==> src/rtl/mips_reg_dump.sv <==
// mips_reg_dump: debug read-out engine for the PIPELINE_MIPS32 core.
// Once the core halts, this walks the register file through its synchronous
// read port and streams each register out as an indexed word on a
// valid/ready channel.
// Optional build macro MIPS_REG_DUMP_CHECKSUM_EN appends one extra beat that
// carries the XOR of all dumped words; that beat is then the one marked last.

module mips_reg_dump #(
  parameter int DATA_W     = 32,
  parameter int ADDR_W     = 5,
  parameter int FIRST_REG  = 0,
  parameter int DUMP_COUNT = 11
) (
  input  logic              clk,
  input  logic              rst_n,
  input  logic              start,
  input  logic              halted,
  output logic              rf_re,
  output logic [ADDR_W-1:0] rf_raddr,
  input  logic [DATA_W-1:0] rf_rdata,
  output logic              dout_valid,
  input  logic              dout_ready,
  output logic [DATA_W-1:0] dout_data,
  output logic [ADDR_W-1:0] dout_idx,
  output logic              dout_last,
  output logic              busy,
  output logic              done
);

  // The counter is one bit wider than the address.  The index just past the
  // last register (used for the checksum beat) can then never wrap, even when
  // the dump runs to the top of the register file.
  localparam int CNT_W = ADDR_W + 1;
  localparam logic [CNT_W-1:0] FIRST_IDX = CNT_W'(FIRST_REG);
  localparam logic [CNT_W-1:0] LAST_IDX  = CNT_W'(FIRST_REG + DUMP_COUNT - 1);
`ifdef MIPS_REG_DUMP_CHECKSUM_EN
  localparam logic [CNT_W-1:0] CSUM_IDX  = CNT_W'(FIRST_REG + DUMP_COUNT);
`endif

  typedef enum logic [2:0] {
    IDLE,
    WAIT_HALT,
    READ,
    CAPTURE,
    SEND,
    DONE
  } state_t;

  state_t            state;
  state_t            state_next;
  logic [CNT_W-1:0]  count;
  logic [CNT_W-1:0]  count_inc;
  logic              start_accept;
  logic              beat_accept;
`ifdef MIPS_REG_DUMP_CHECKSUM_EN
  logic [DATA_W-1:0] xor_acc;
`endif

  assign count_inc    = count + CNT_W'(1);
  assign start_accept = start && ((state == IDLE) || (state == DONE));
  assign beat_accept  = (state == SEND) && dout_ready;

  assign rf_re      = (state == READ);
  assign dout_valid = (state == SEND);
  assign busy       = (state == WAIT_HALT) || (state == READ) ||
                      (state == CAPTURE) || (state == SEND);
  assign done       = (state == DONE);

  // State register; reset abandons any dump in flight.
  always_ff @(posedge clk or negedge rst_n) begin
    if (!rst_n) state <= IDLE;
    else        state <= state_next;
  end

  // Next-state logic.  halted only matters while waiting for it.
  always_comb begin
    state_next = state;
    case (state)
      IDLE, DONE: if (start) state_next = WAIT_HALT;
      WAIT_HALT:  if (halted) state_next = READ;
      READ:       state_next = CAPTURE;
      CAPTURE:    state_next = SEND;
      SEND: begin
        if (dout_ready) begin
          if (dout_last) begin
            state_next = DONE;
          end else begin
`ifdef MIPS_REG_DUMP_CHECKSUM_EN
            // After the final register the checksum needs no RF read.
            state_next = (count == LAST_IDX) ? CAPTURE : READ;
`else
            state_next = READ;
`endif
          end
        end
      end
      default:    state_next = IDLE;
    endcase
  end

  // Register index counter; it restarts on every accepted start and never wraps.
  always_ff @(posedge clk or negedge rst_n) begin
    if (!rst_n) begin
      count <= FIRST_IDX;
    end else if (start_accept) begin
      count <= FIRST_IDX;
    end else if (beat_accept && !dout_last) begin
      count <= count_inc;
    end
  end

  // Registered read address, loaded on the way into READ.
  always_ff @(posedge clk or negedge rst_n) begin
    if (!rst_n) begin
      rf_raddr <= '0;
    end else if (state_next == READ) begin
      rf_raddr <= (state == SEND) ? count_inc[ADDR_W-1:0] : count[ADDR_W-1:0];
    end
  end

  // Output beat capture.  The beat is held untouched for the whole of SEND.
  always_ff @(posedge clk or negedge rst_n) begin
    if (!rst_n) begin
      dout_data <= '0;
      dout_idx  <= '0;
      dout_last <= 1'b0;
    end else if (state == CAPTURE) begin
      dout_idx <= count[ADDR_W-1:0];
`ifdef MIPS_REG_DUMP_CHECKSUM_EN
      if (count == CSUM_IDX) begin
        dout_data <= xor_acc;
        dout_last <= 1'b1;
      end else begin
        dout_data <= rf_rdata;
        dout_last <= 1'b0;
      end
`else
      dout_data <= rf_rdata;
      dout_last <= (count == LAST_IDX);
`endif
    end
  end

`ifdef MIPS_REG_DUMP_CHECKSUM_EN
  // Running XOR of every register word captured in this dump.
  always_ff @(posedge clk or negedge rst_n) begin
    if (!rst_n) begin
      xor_acc <= '0;
    end else if (start_accept) begin
      xor_acc <= '0;
    end else if ((state == CAPTURE) && (count != CSUM_IDX)) begin
      xor_acc <= xor_acc ^ rf_rdata;
    end
  end
`endif

endmodule
==> config.mk <==
export PLATFORM = ihp-sg13g2
export DESIGN_NAME = mips_reg_dump
export DESIGN_NICKNAME = d
export VERILOG_FILES = /design/src/rtl/mips_reg_dump.sv
export SDC_FILE = /design/constraint.sdc
export NUM_CORES = 1
export LEC_CHECK = 0
export BUFFER_PORTS_ARGS = -buffer_cell sg13g2_buf_4
export CAP_MARGIN = 25
export CORE_MARGIN = 20
export CORE_UTILIZATION = 55
export DETAILED_ROUTE_END_ITERATION = 10
export PLACE_DENSITY = 0.87
export SLEW_MARGIN = 5
export SYNTH_ARGS = -nofsm -noshare
export SYNTH_HDL_FRONTEND = slang
export SYNTH_SLANG_ARGS = --single-unit
==> constraint.sdc <==
create_clock -name clk -period 2.9 [get_ports clk]
set_clock_uncertainty 0.1 [all_clocks]
set_input_delay 0.145 -clock clk [delete_from_list [all_inputs] [get_ports clk]]
set_output_delay 0.145 -clock clk [all_outputs]
set_load 0.005 [all_outputs]
=== Word level (Yosys, flattened, before mapping) ===
Cells that the tools add are included.

* Input bits: 37
* Register bits: 52
* Logic and storage cells: 33

* Add/sub/neg operators: 1
* Equality and inequality tests: 7
* Reduce and logical (&&, ||, !) cells: 11
* Multiplexer cells: 8

{| class="wikitable"
|+ Operators with widths
! cell !! count
|-
| $pmux W3 S5 || 1
|-
| $mux W3 || 4
|-
| $mux W6 || 2
|-
| $eq A3 B2 Y1 const B || 3
|-
| $add A6 B1 Y6 const B || 1
|-
| $eq A3 B3 Y1 const B || 2
|-
| $eq A6 B4 Y1 const B || 1
|-
| $mux W5 || 1
|-
| $logic_or A1 B1 Y1 || 4
|-
| $eq A3 B1 Y1 const B || 1
|-
| $logic_and A1 B1 Y1 || 3
|-
| $logic_not A3 Y1 || 1
|-
| $reduce_bool A2 Y1 || 1
|-
| $reduce_or A2 Y1 || 1
|-
| $logic_not A1 Y1 || 1
|}

=== Depth between registers and ports, before layout ===
Gate-level depths: netlist of the first run.

* Depth after elaboration: 5
* Mapped depth: 6

=== Worst setup path before layout of the first run ===
OpenSTA, ideal clock, no wires.

* Path type: register to register
* Start: reg dout_last
* End: reg rf_raddr[4]
* Data arrival time: 783 ps
* Buffers on the path: 1
* Path slack: 1895 ps
* Stages on the path, launching flop included: 6
* Period minus slack after synthesis: 1005 ps
* Data required time: 2678 ps
* Cell sequence: dfrbpq_1 nand2b_2 o21ai_1 and2_1 buf_8 mux2_1

* Cells in the longest elaborated chain, start to end: 4

{| class="wikitable"
|+ Ends and longest elaborated chain
! element !! line !! text
|-
| start: declaration || 25 || <nowiki>output logic dout_last,</nowiki>
|-
| start signal: assignment || 139 || <nowiki>dout_last <= (count == LAST_IDX);</nowiki>
|-
| $mux W3 || 85 || <nowiki>if (dout_last) begin</nowiki>
|-
| $mux W3 || 84 || <nowiki>if (dout_ready) begin</nowiki>
|-
| $pmux W3 S5 || 78 || <nowiki>case (state)</nowiki>
|-
| $eq A3 B2 Y1 || 116 || <nowiki>end else if (state_next == READ) begin</nowiki>
|-
| end signal: assignment || 117 || <nowiki>rf_raddr <= (state == SEND) ? count_inc[ADDR_W-1:0] : count[ADDR_W-1:0];</nowiki>
|-
| end: declaration || 19 || <nowiki>output logic [ADDR_W-1:0] rf_raddr,</nowiki>
|}

Every way passes these cells.
A chain may end at the register's enable or synchronous reset.

=== Final worst setup path of the first run ===
* Start: reg state[0]
* End: reg dout_data[10]

* Cells in the longest elaborated chain, start to end: 1

{| class="wikitable"
|+ Ends and longest elaborated chain
! element !! line !! text
|-
| start: declaration || 49 || <nowiki>state_t state;</nowiki>
|-
| start signal: assignment || 72 || <nowiki>else state <= state_next;</nowiki>
|-
| $eq A3 B2 Y1 || 127 || <nowiki>end else if (state == CAPTURE) begin</nowiki>
|-
| end signal: assignment || 138 || <nowiki>dout_data <= rf_rdata;</nowiki>
|-
| end: declaration || 23 || <nowiki>output logic [DATA_W-1:0] dout_data,</nowiki>
|}

Every way passes these cells.

==> results of run 1 <==
-- synthesized netlist by cell type, types with 2 or more instances --
library cell and count:
dfrbpq_1 52, mux2_1 42, nor2_1 9, xnor2_1 8, buf_8 6, inv_1 6, nor3_1 5, o21ai_1 5
nor4_2 4, xor2_1 4, a21oi_1 3, nand4_1 3, buf_4 2, nand2b_2 2, nand3_1 2
-- power groups by stage --
stage	logic (W)	registers, W	clock network [W]
2_1_floorplan	0.000466	0.00145	0
3_3_place_gp	0.000808	0.00147	0
3_5_place_dp	0.000821	0.00148	0
4_1_cts	0.000841	0.00147	0.000270
5_1_grt	0.000925	0.00150	0.000307
6_report	0.000862	0.00147	0.000277
-- repair_timing --
| action | 4_1_cts | 5_1_grt |
|---|---|---|
| setup buffers | 0 | 0 |
| endpoints found under the hold margin | 17 | 13 |
| hold buffers | 16 | 13 |
-- final cells by class --
type / count / area share, %
Timing Repair Buffer: 130 / 30.2
Sequential cell: 52 / 42.5
Clock inverter: 4 / 0.363
Clock buffer: 9 / 2.18
Inverter: 7 / 0.666
Multi-Input combinational cell: 101 / 24.1
-- routing by layer --
layer / vias up / track usage [%]
Metal1: 898 / -
Metal2: 788 / 19.7
Metal3: 28 / 11.0
Metal4: 0 / 0
Metal5: - / 0
-- logic make-up after synthesis --
| logic type | synth area share, % |
|---|---|
| buf+inv | 5.22 |
| simple gates | 9.40 |
| mux | 18.1 |
| compound gates | 2.63 |
| xor+xnor | 4.14 |
| flops | 60.5 |
-- worst paths after layout --
kind	start	to	slack, ns	cells after the start
worst max-delay path	state[0]$_DFF_PN0_	dout_data[10]$_DFFE_PN0P_	1.31	6
worst min-delay path	rf_rdata[6]	dout_data[6]$_DFFE_PN0P_	0.007	2
worst max register to register	state[0]$_DFF_PN0_	dout_data[10]$_DFFE_PN0P_	1.31	6
worst min register to register	dout_data[8]$_DFFE_PN0P_	dout_data[8]$_DFFE_PN0P_	0.22	1
max in group asynchronous	rst_n	dout_data[6]$_DFFE_PN0P_	1.66	5
min in group asynchronous	rst_n	count[4]$_DFFE_PN0P_	0.38	2
-- flip-flops by register name, indices dropped and copies added (netlist names) --
signal and flops:
count 6, dout_data 32, dout_idx 5, dout_last 1, rf_raddr 5, state 3
-- worst max-delay path: cells and delay by family, from the launching register on --
kind / cells / cell delay (ns)
buffers and inverters: 3 / 0.65
DFF: 1 / 0.26
and+or+nand+nor: 2 / 0.25
muxes: 1 / 0.22
-- per-stage QoR --
stage	utilization (%)	power [W]	setup WS, ns
2_1_floorplan	-	0.00191	1.90
3_5_place_dp	74.3	0.00230	1.33
3_3_place_gp	74.3	0.00228	1.42
5_1_grt	82.9	0.00273	1.20
6_report	82.9	0.00261	1.31
4_1_cts	80.0	0.00258	1.32
==> metrics.txt, run 1 <==
Fin Hold WS=0.00726 ns; share of the cycle needed by the critical path after routing=between 50% and 60%; Taps Inserted=0; number of buffers inserted by port buffering=83; number of max-fanout violations in the final report=0; unrepaired setup endpoints after global routing=false; Die Footprint=around 16000 um^2; fraction of layout cells with a size suffix above 1=around a third; category of the critical setup timing path=register to register; Max Cap Violations=0; clock tree buffer depth=2; primary flip-flop cell chosen by synthesis mapping=dfrbpq_1; Synth Net Count=between 200 and 250; number of placed instances, taps included=261; initial standard-cell utilization of the core=roughly three fifths; final hold violation count=0; P_leak=approximately 140 nW; aggregate negative setup slack=0 ns; initial antenna violation count=0; leading post-synthesis cells by cell area=dfrbpq_1, mux2_1, buf_8, xnor2_1, nor4_2; vias post-DR=about 1700; number of H-tree branching levels=3; nature of the critical path startpoint=register; count of routing violations after the opening detailed-route iteration=between 60 and 70; die width=127 um; power share of the clock group=10.6%; DR WL/cell=between 30 and 40 um; Crit. End Element=register; number of CTS-inserted buffers=9; footprint of the flip-flops and latches=roughly 2500 um^2; cell area after layout=5990 um^2; delay of the slowest critical-path stage=roughly 0.26 ns; WL final=9410 um; RD Place Congestion=between 0.5 and 0.6; crit path time final=~1.6 ns; maximum number of pins on one net before global-route repair=9; slowest stage cell, crit path=dfrbpq_1; DRC violation count after routing=0; post-cts sizing count=0; mean number of vias per cell=roughly 5.7; total cell area at the placement stage=around 5400 um^2; most frequent cells in the layout=buf_4, dfrbpq_1, mux2_1; Power Dens Cells=between 400 and 500 nW/um^2; clock-pin slew of the registers on the worst-case setup and hold paths=~0.050 ns; Area growth, synth to finish=42.3%; synthesis-stage register bit count=52; CTS root buffer=buf_4; count of mapped cells out of synthesis=between 150 and 200; worst vdd rail ir drop=4.03 mV; Metal4 layer wire length in the routed design=between 150 and 200 um; Top-Level Pins=84; crit-path max FO=8; combinational cell fraction of total power=around 33%; mean area per synthesized cell=approximately 25 um^2; highest clock rate=roughly 630 MHz; # nets final=between 300 and 400; TritonCTS Sinks=between 50 and 60; part of the total power dissipated in sequential elements=a little under three fifths; headroom to the max-slew limit=90.3%; Metal2 wire length=5470 um; clock latency on the worst-skew pair=around 0.23 ns; Congestion Overflow GR=0; net switching share of the total power=between 20 and 25%; overall global routing resource usage=roughly 7.4%; global-route wire length before repair=roughly 13000 um; via count of the first global-routing pass=1730; remaining antenna violation count after routing=0; internal power consumption=just over 0.002 W; number of distinct standard cells referenced by the synthesized netlist=31; number of antenna repair diodes=0; Slew @ Worst Pin=0.243 ns; CTS tree=built; max-slew violations=0; leading cell type in the layout, fill and taps excluded=buf_4; Top cell by count, worst path=buf_1; area of the core=7220 um^2; total of endpoints with negative setup slack in the final report=0; portion of synthesized cell area occupied by the leading cell type=60.5%; area of the multi-input gates=1440 um^2; fill cell total of the finished layout=228; status=finished clean; path class of the lowest-slack min-delay path=primary input to register; DR pass1 iterations=4; final instance count without filler cells=303; proportion of synthesized chip area in sequential cells=60.5%; highest layer used for signal routing=Metal4; Syn Std Cell Area=~4200 um^2; number of synthesis warnings=1; critical path required time=approximately 2.9 ns; Die Height=between 100 and 150 um; WP data arrival=around 1.6 ns; cell type contributing the most total cell area after synthesis=dfrbpq_1; Net Sw Power=between 0.0005 and 0.0006 W; total length of routed Metal3 wires=~3800 um; list of cells traversed by the critical path=nand2_2 -> nor2_2 -> buf_1 -> buf_1 -> buf_1 -> mux2_1; Site Rows=22; post-DP HPWL=around 6500 um
Note: power is estimated with default switching activity, not from simulation.
==> inputs of run 2 (changes only) <==
--- a/config.mk
+++ b/config.mk
@@ -8,9 +8,9 @@
 export BUFFER_PORTS_ARGS = -buffer_cell sg13g2_buf_4
 export CAP_MARGIN = 25
 export CORE_MARGIN = 20
-export CORE_UTILIZATION = 55
+export CORE_UTILIZATION = 46
 export DETAILED_ROUTE_END_ITERATION = 10
-export PLACE_DENSITY = 0.87
+export PLACE_DENSITY = 0.77
 export SLEW_MARGIN = 5
 export SYNTH_ARGS = -nofsm -noshare
 export SYNTH_HDL_FRONTEND = slang
==> constraint.sdc (replaced) <==
create_clock -name clk -period 1.4 [get_ports clk]
set_clock_uncertainty 0.1 [all_clocks]
set_input_delay 0.07 -clock clk [delete_from_list [all_inputs] [get_ports clk]]
set_output_delay 0.07 -clock clk [all_outputs]
set_load 0.005 [all_outputs]
==> run 2 against run 1 <==
  * Sequential power increased by 110%
  * Cell area is 2.3% higher
  * Maximum frequency rose by 26%
  * Largest power group unchanged
==> metrics.txt, run 2 (synthesis results as in run 1) <==
status=finished clean; total of endpoints with negative setup slack in the final report=0 (unchanged); path class of the lowest-slack min-delay path=primary input to register; mean number of vias per cell=5.46 (-3.4%); area of the core=8620 um^2 (+19%); cell area after layout=6130 um^2 (+2.3%); Net Sw Power=0.00119 W (+99%); registers with the highest flip-flop counts=dout_data: 32 flops, count: 6 flops; count of routing violations after the opening detailed-route iteration=56 (-13%); total cell area at the placement stage=5420 um^2 (+1.0%); headroom to the max-slew limit=90.5% (+0.24 points); initial standard-cell utilization of the core=48.8% (-9.4 points); maximum number of pins on one net before global-route repair=9 (unchanged); category of the critical setup timing path=register to register; power share of the clock group=10.4% (-0.2 points); critical path required time=1.42 ns (-1.50 ns); Die Footprint=18400 um^2 (+13%); fill cell total of the finished layout=346 (+52%); net switching share of the total power=22.0% (-0.87 points); top register by number of flip-flops=dout_data; WP data arrival=1.28 ns (-0.32 ns); via count of the first global-routing pass=1863 (+7.7%); Site Rows=24 (+9.1%); share of the cycle needed by the critical path after routing=90.2% (+36 points); clock tree buffer depth=2 (unchanged); Worst R2R Path Depth=5 (-1); number of buffers inserted by port buffering=83 (unchanged); Area growth, synth to finish=45.6%; Max Cap Violations=0 (unchanged); worst min-delay path startpoint=start; fraction of layout cells with a size suffix above 1=34.4% (+0.74 points); die width=136 um (+6.4%); total length of routed Metal3 wires=3850 um (+1.8%); part of the total power dissipated in sequential elements=56.2% (-0.2 points); DR pass1 iterations=4 (unchanged); highest clock rate=792 MHz (+26%); Die Height=136 um (+6.4%); number of H-tree branching levels=3 (unchanged); leading cell type in the layout, fill and taps excluded=buf_4; aggregate negative setup slack=0 ns (unchanged); vias post-DR=1699 (-0.88%); clock latency on the worst-skew pair=0.23 ns (about the same); unrepaired setup endpoints after global routing=false; Final WS setup=0.137 ns (-1.18 ns); Metal2 wire length=4930 um (-9.8%); RD Place Congestion=0.488 (-7.4%); Slew @ Worst Pin=0.237 ns (-0.00610 ns); most frequent cells in the layout=buf_4, dfrbpq_1, mux2_1; worst hold path depth=3 (+1); number of antenna repair diodes=0 (unchanged); post-DP HPWL=6630 um (+1.3%); clock-pin slew of the registers on the worst-case setup and hold paths=0.05 ns (about the same); Largest register FFs=32 (unchanged); beginning of the worst register-to-register path=state[1]$_DFF_PN0_; flop2flop setup slack=0.14 ns (-1.18 ns); CTS root buffer=buf_4; internal power consumption=0.00421 W (+110%); crit path time final=1.26 ns (-0.322 ns); Taps Inserted=0 (unchanged); Congestion Overflow GR=0 (unchanged); TritonCTS Sinks=52 (unchanged); number of max-fanout violations in the final report=0 (unchanged); Metal4 layer wire length in the routed design=63 um (-62%); P_leak=219 nW (+55%); WL final=8840 um (-6.0%); initial antenna violation count=0 (unchanged); global-route wire length before repair=13300 um (+4.0%); number of CTS-inserted buffers=9 (unchanged); Power Dens Cells=881 nW/um^2 (+100%); Top-Level Pins=84 (unchanged); Crit. End Element=register; DRC violation count after routing=0 (unchanged); nature of the critical path startpoint=register; FF-to-FF End=dout_data[30]$_DFFE_PN0P_; worst vdd rail ir drop=7.04 mV (+75%); Pwr Total=0.00540 W (+110%); overall global routing resource usage=6.78% (-0.63 points); crit-path max FO=8 (unchanged); combinational cell fraction of total power=33.4% (+0.4 points); remaining antenna violation count after routing=0 (unchanged); DR WL/cell=28.4 um (-8.4%); final hold violation count=0 (unchanged); count of buffers added by post-CTS timing repair for setup=0 (unchanged); Fin Hold WS=0.0169 ns (+0.00966 ns); Worst Setup Slack post-DPL=0.0658 ns (-1.27 ns); # nets final=346 (+2.4%); CTS tree=built; max-slew violations=0 (unchanged); Min-Delay Endpoint=state[2]$_DFF_PN0_
run 2: changes by cell type in the layout (fill, tap and decap cells not counted), sizes merged:
cell,change
buf,+3
dlygate4sd3,+5
run 2: worst max path at each step:
stage / start / end / depth (start not counted)
5_1_grt: state[1]$_DFF_PN0_ / dout_idx[0]$_DFFE_PN0P_ / 5
2_1_floorplan: dout_last$_DFFE_PN0P_ / rf_raddr[4]$_DFFE_PN0P_ / 5
3_5_place_dp: state[0]$_DFF_PN0_ / dout_data[30]$_DFFE_PN0P_ / 5
3_3_place_gp: state[2]$_DFF_PN0_ / rf_raddr[0]$_DFFE_PN0P_ / 5
6_report: state[1]$_DFF_PN0_ / dout_data[30]$_DFFE_PN0P_ / 5
4_1_cts: state[1]$_DFF_PN0_ / dout_data[30]$_DFFE_PN0P_ / 5
run 2: layout make-up:
cell class              instances  area [um^2]  area share, %
multi-input cells             101         1440           23.5
repair buffers                138         1950           31.8
flip-flops and latches         52         2550           41.6
clock buffers                   9          131           2.13
clock inverters                 4         21.8          0.355
inverters                       7         39.9          0.651
run 2: power groups by stage:
stage | clock network (W) | logic (W) | registers, W
finish | 0.000562 | 0.00181 | 0.00303
global route | 0.000628 | 0.00194 | 0.00308
CTS | 0.000575 | 0.00183 | 0.00303
detailed placement | 0 | 0.00175 | 0.00306
global placement | 0 | 0.00173 | 0.00304
floorplan | 0 | 0.000966 | 0.00300
run 2: critical path, stage by stage (launching register included):
cell      delay, ns
dfrbpq_1       0.27
nand2_2        0.09
nor2_2         0.20
buf_4          0.16
buf_2          0.14
mux2_1         0.18
run 2: stage by stage:
| stage | instances | util (%) |
|---|---|---|
| 6_report | 311 | 71.1 |
| 4_1_cts | 311 | 71.1 |
| 5_1_grt | 311 | 71.1 |
| 3_3_place_gp | 263 | 62.8 |
| 3_5_place_dp | 264 | 62.9 |
| 2_1_floorplan | 169 | - |
run 2: timing repair:
item                       4_1_cts  5_1_grt
hold endpoints to repair        34        0
setup endpoints to repair        0        8
gates resized for setup          0        1
hold buffers                    34        0
run 2: metal layers:
layer	vias to the layer above	share of wire [%]	track usage, %
Metal4	0	0.71	0
Metal3	15	44	10.1
Metal5	-	0	0
Metal2	764	56	18.0
Metal1	920	-	-
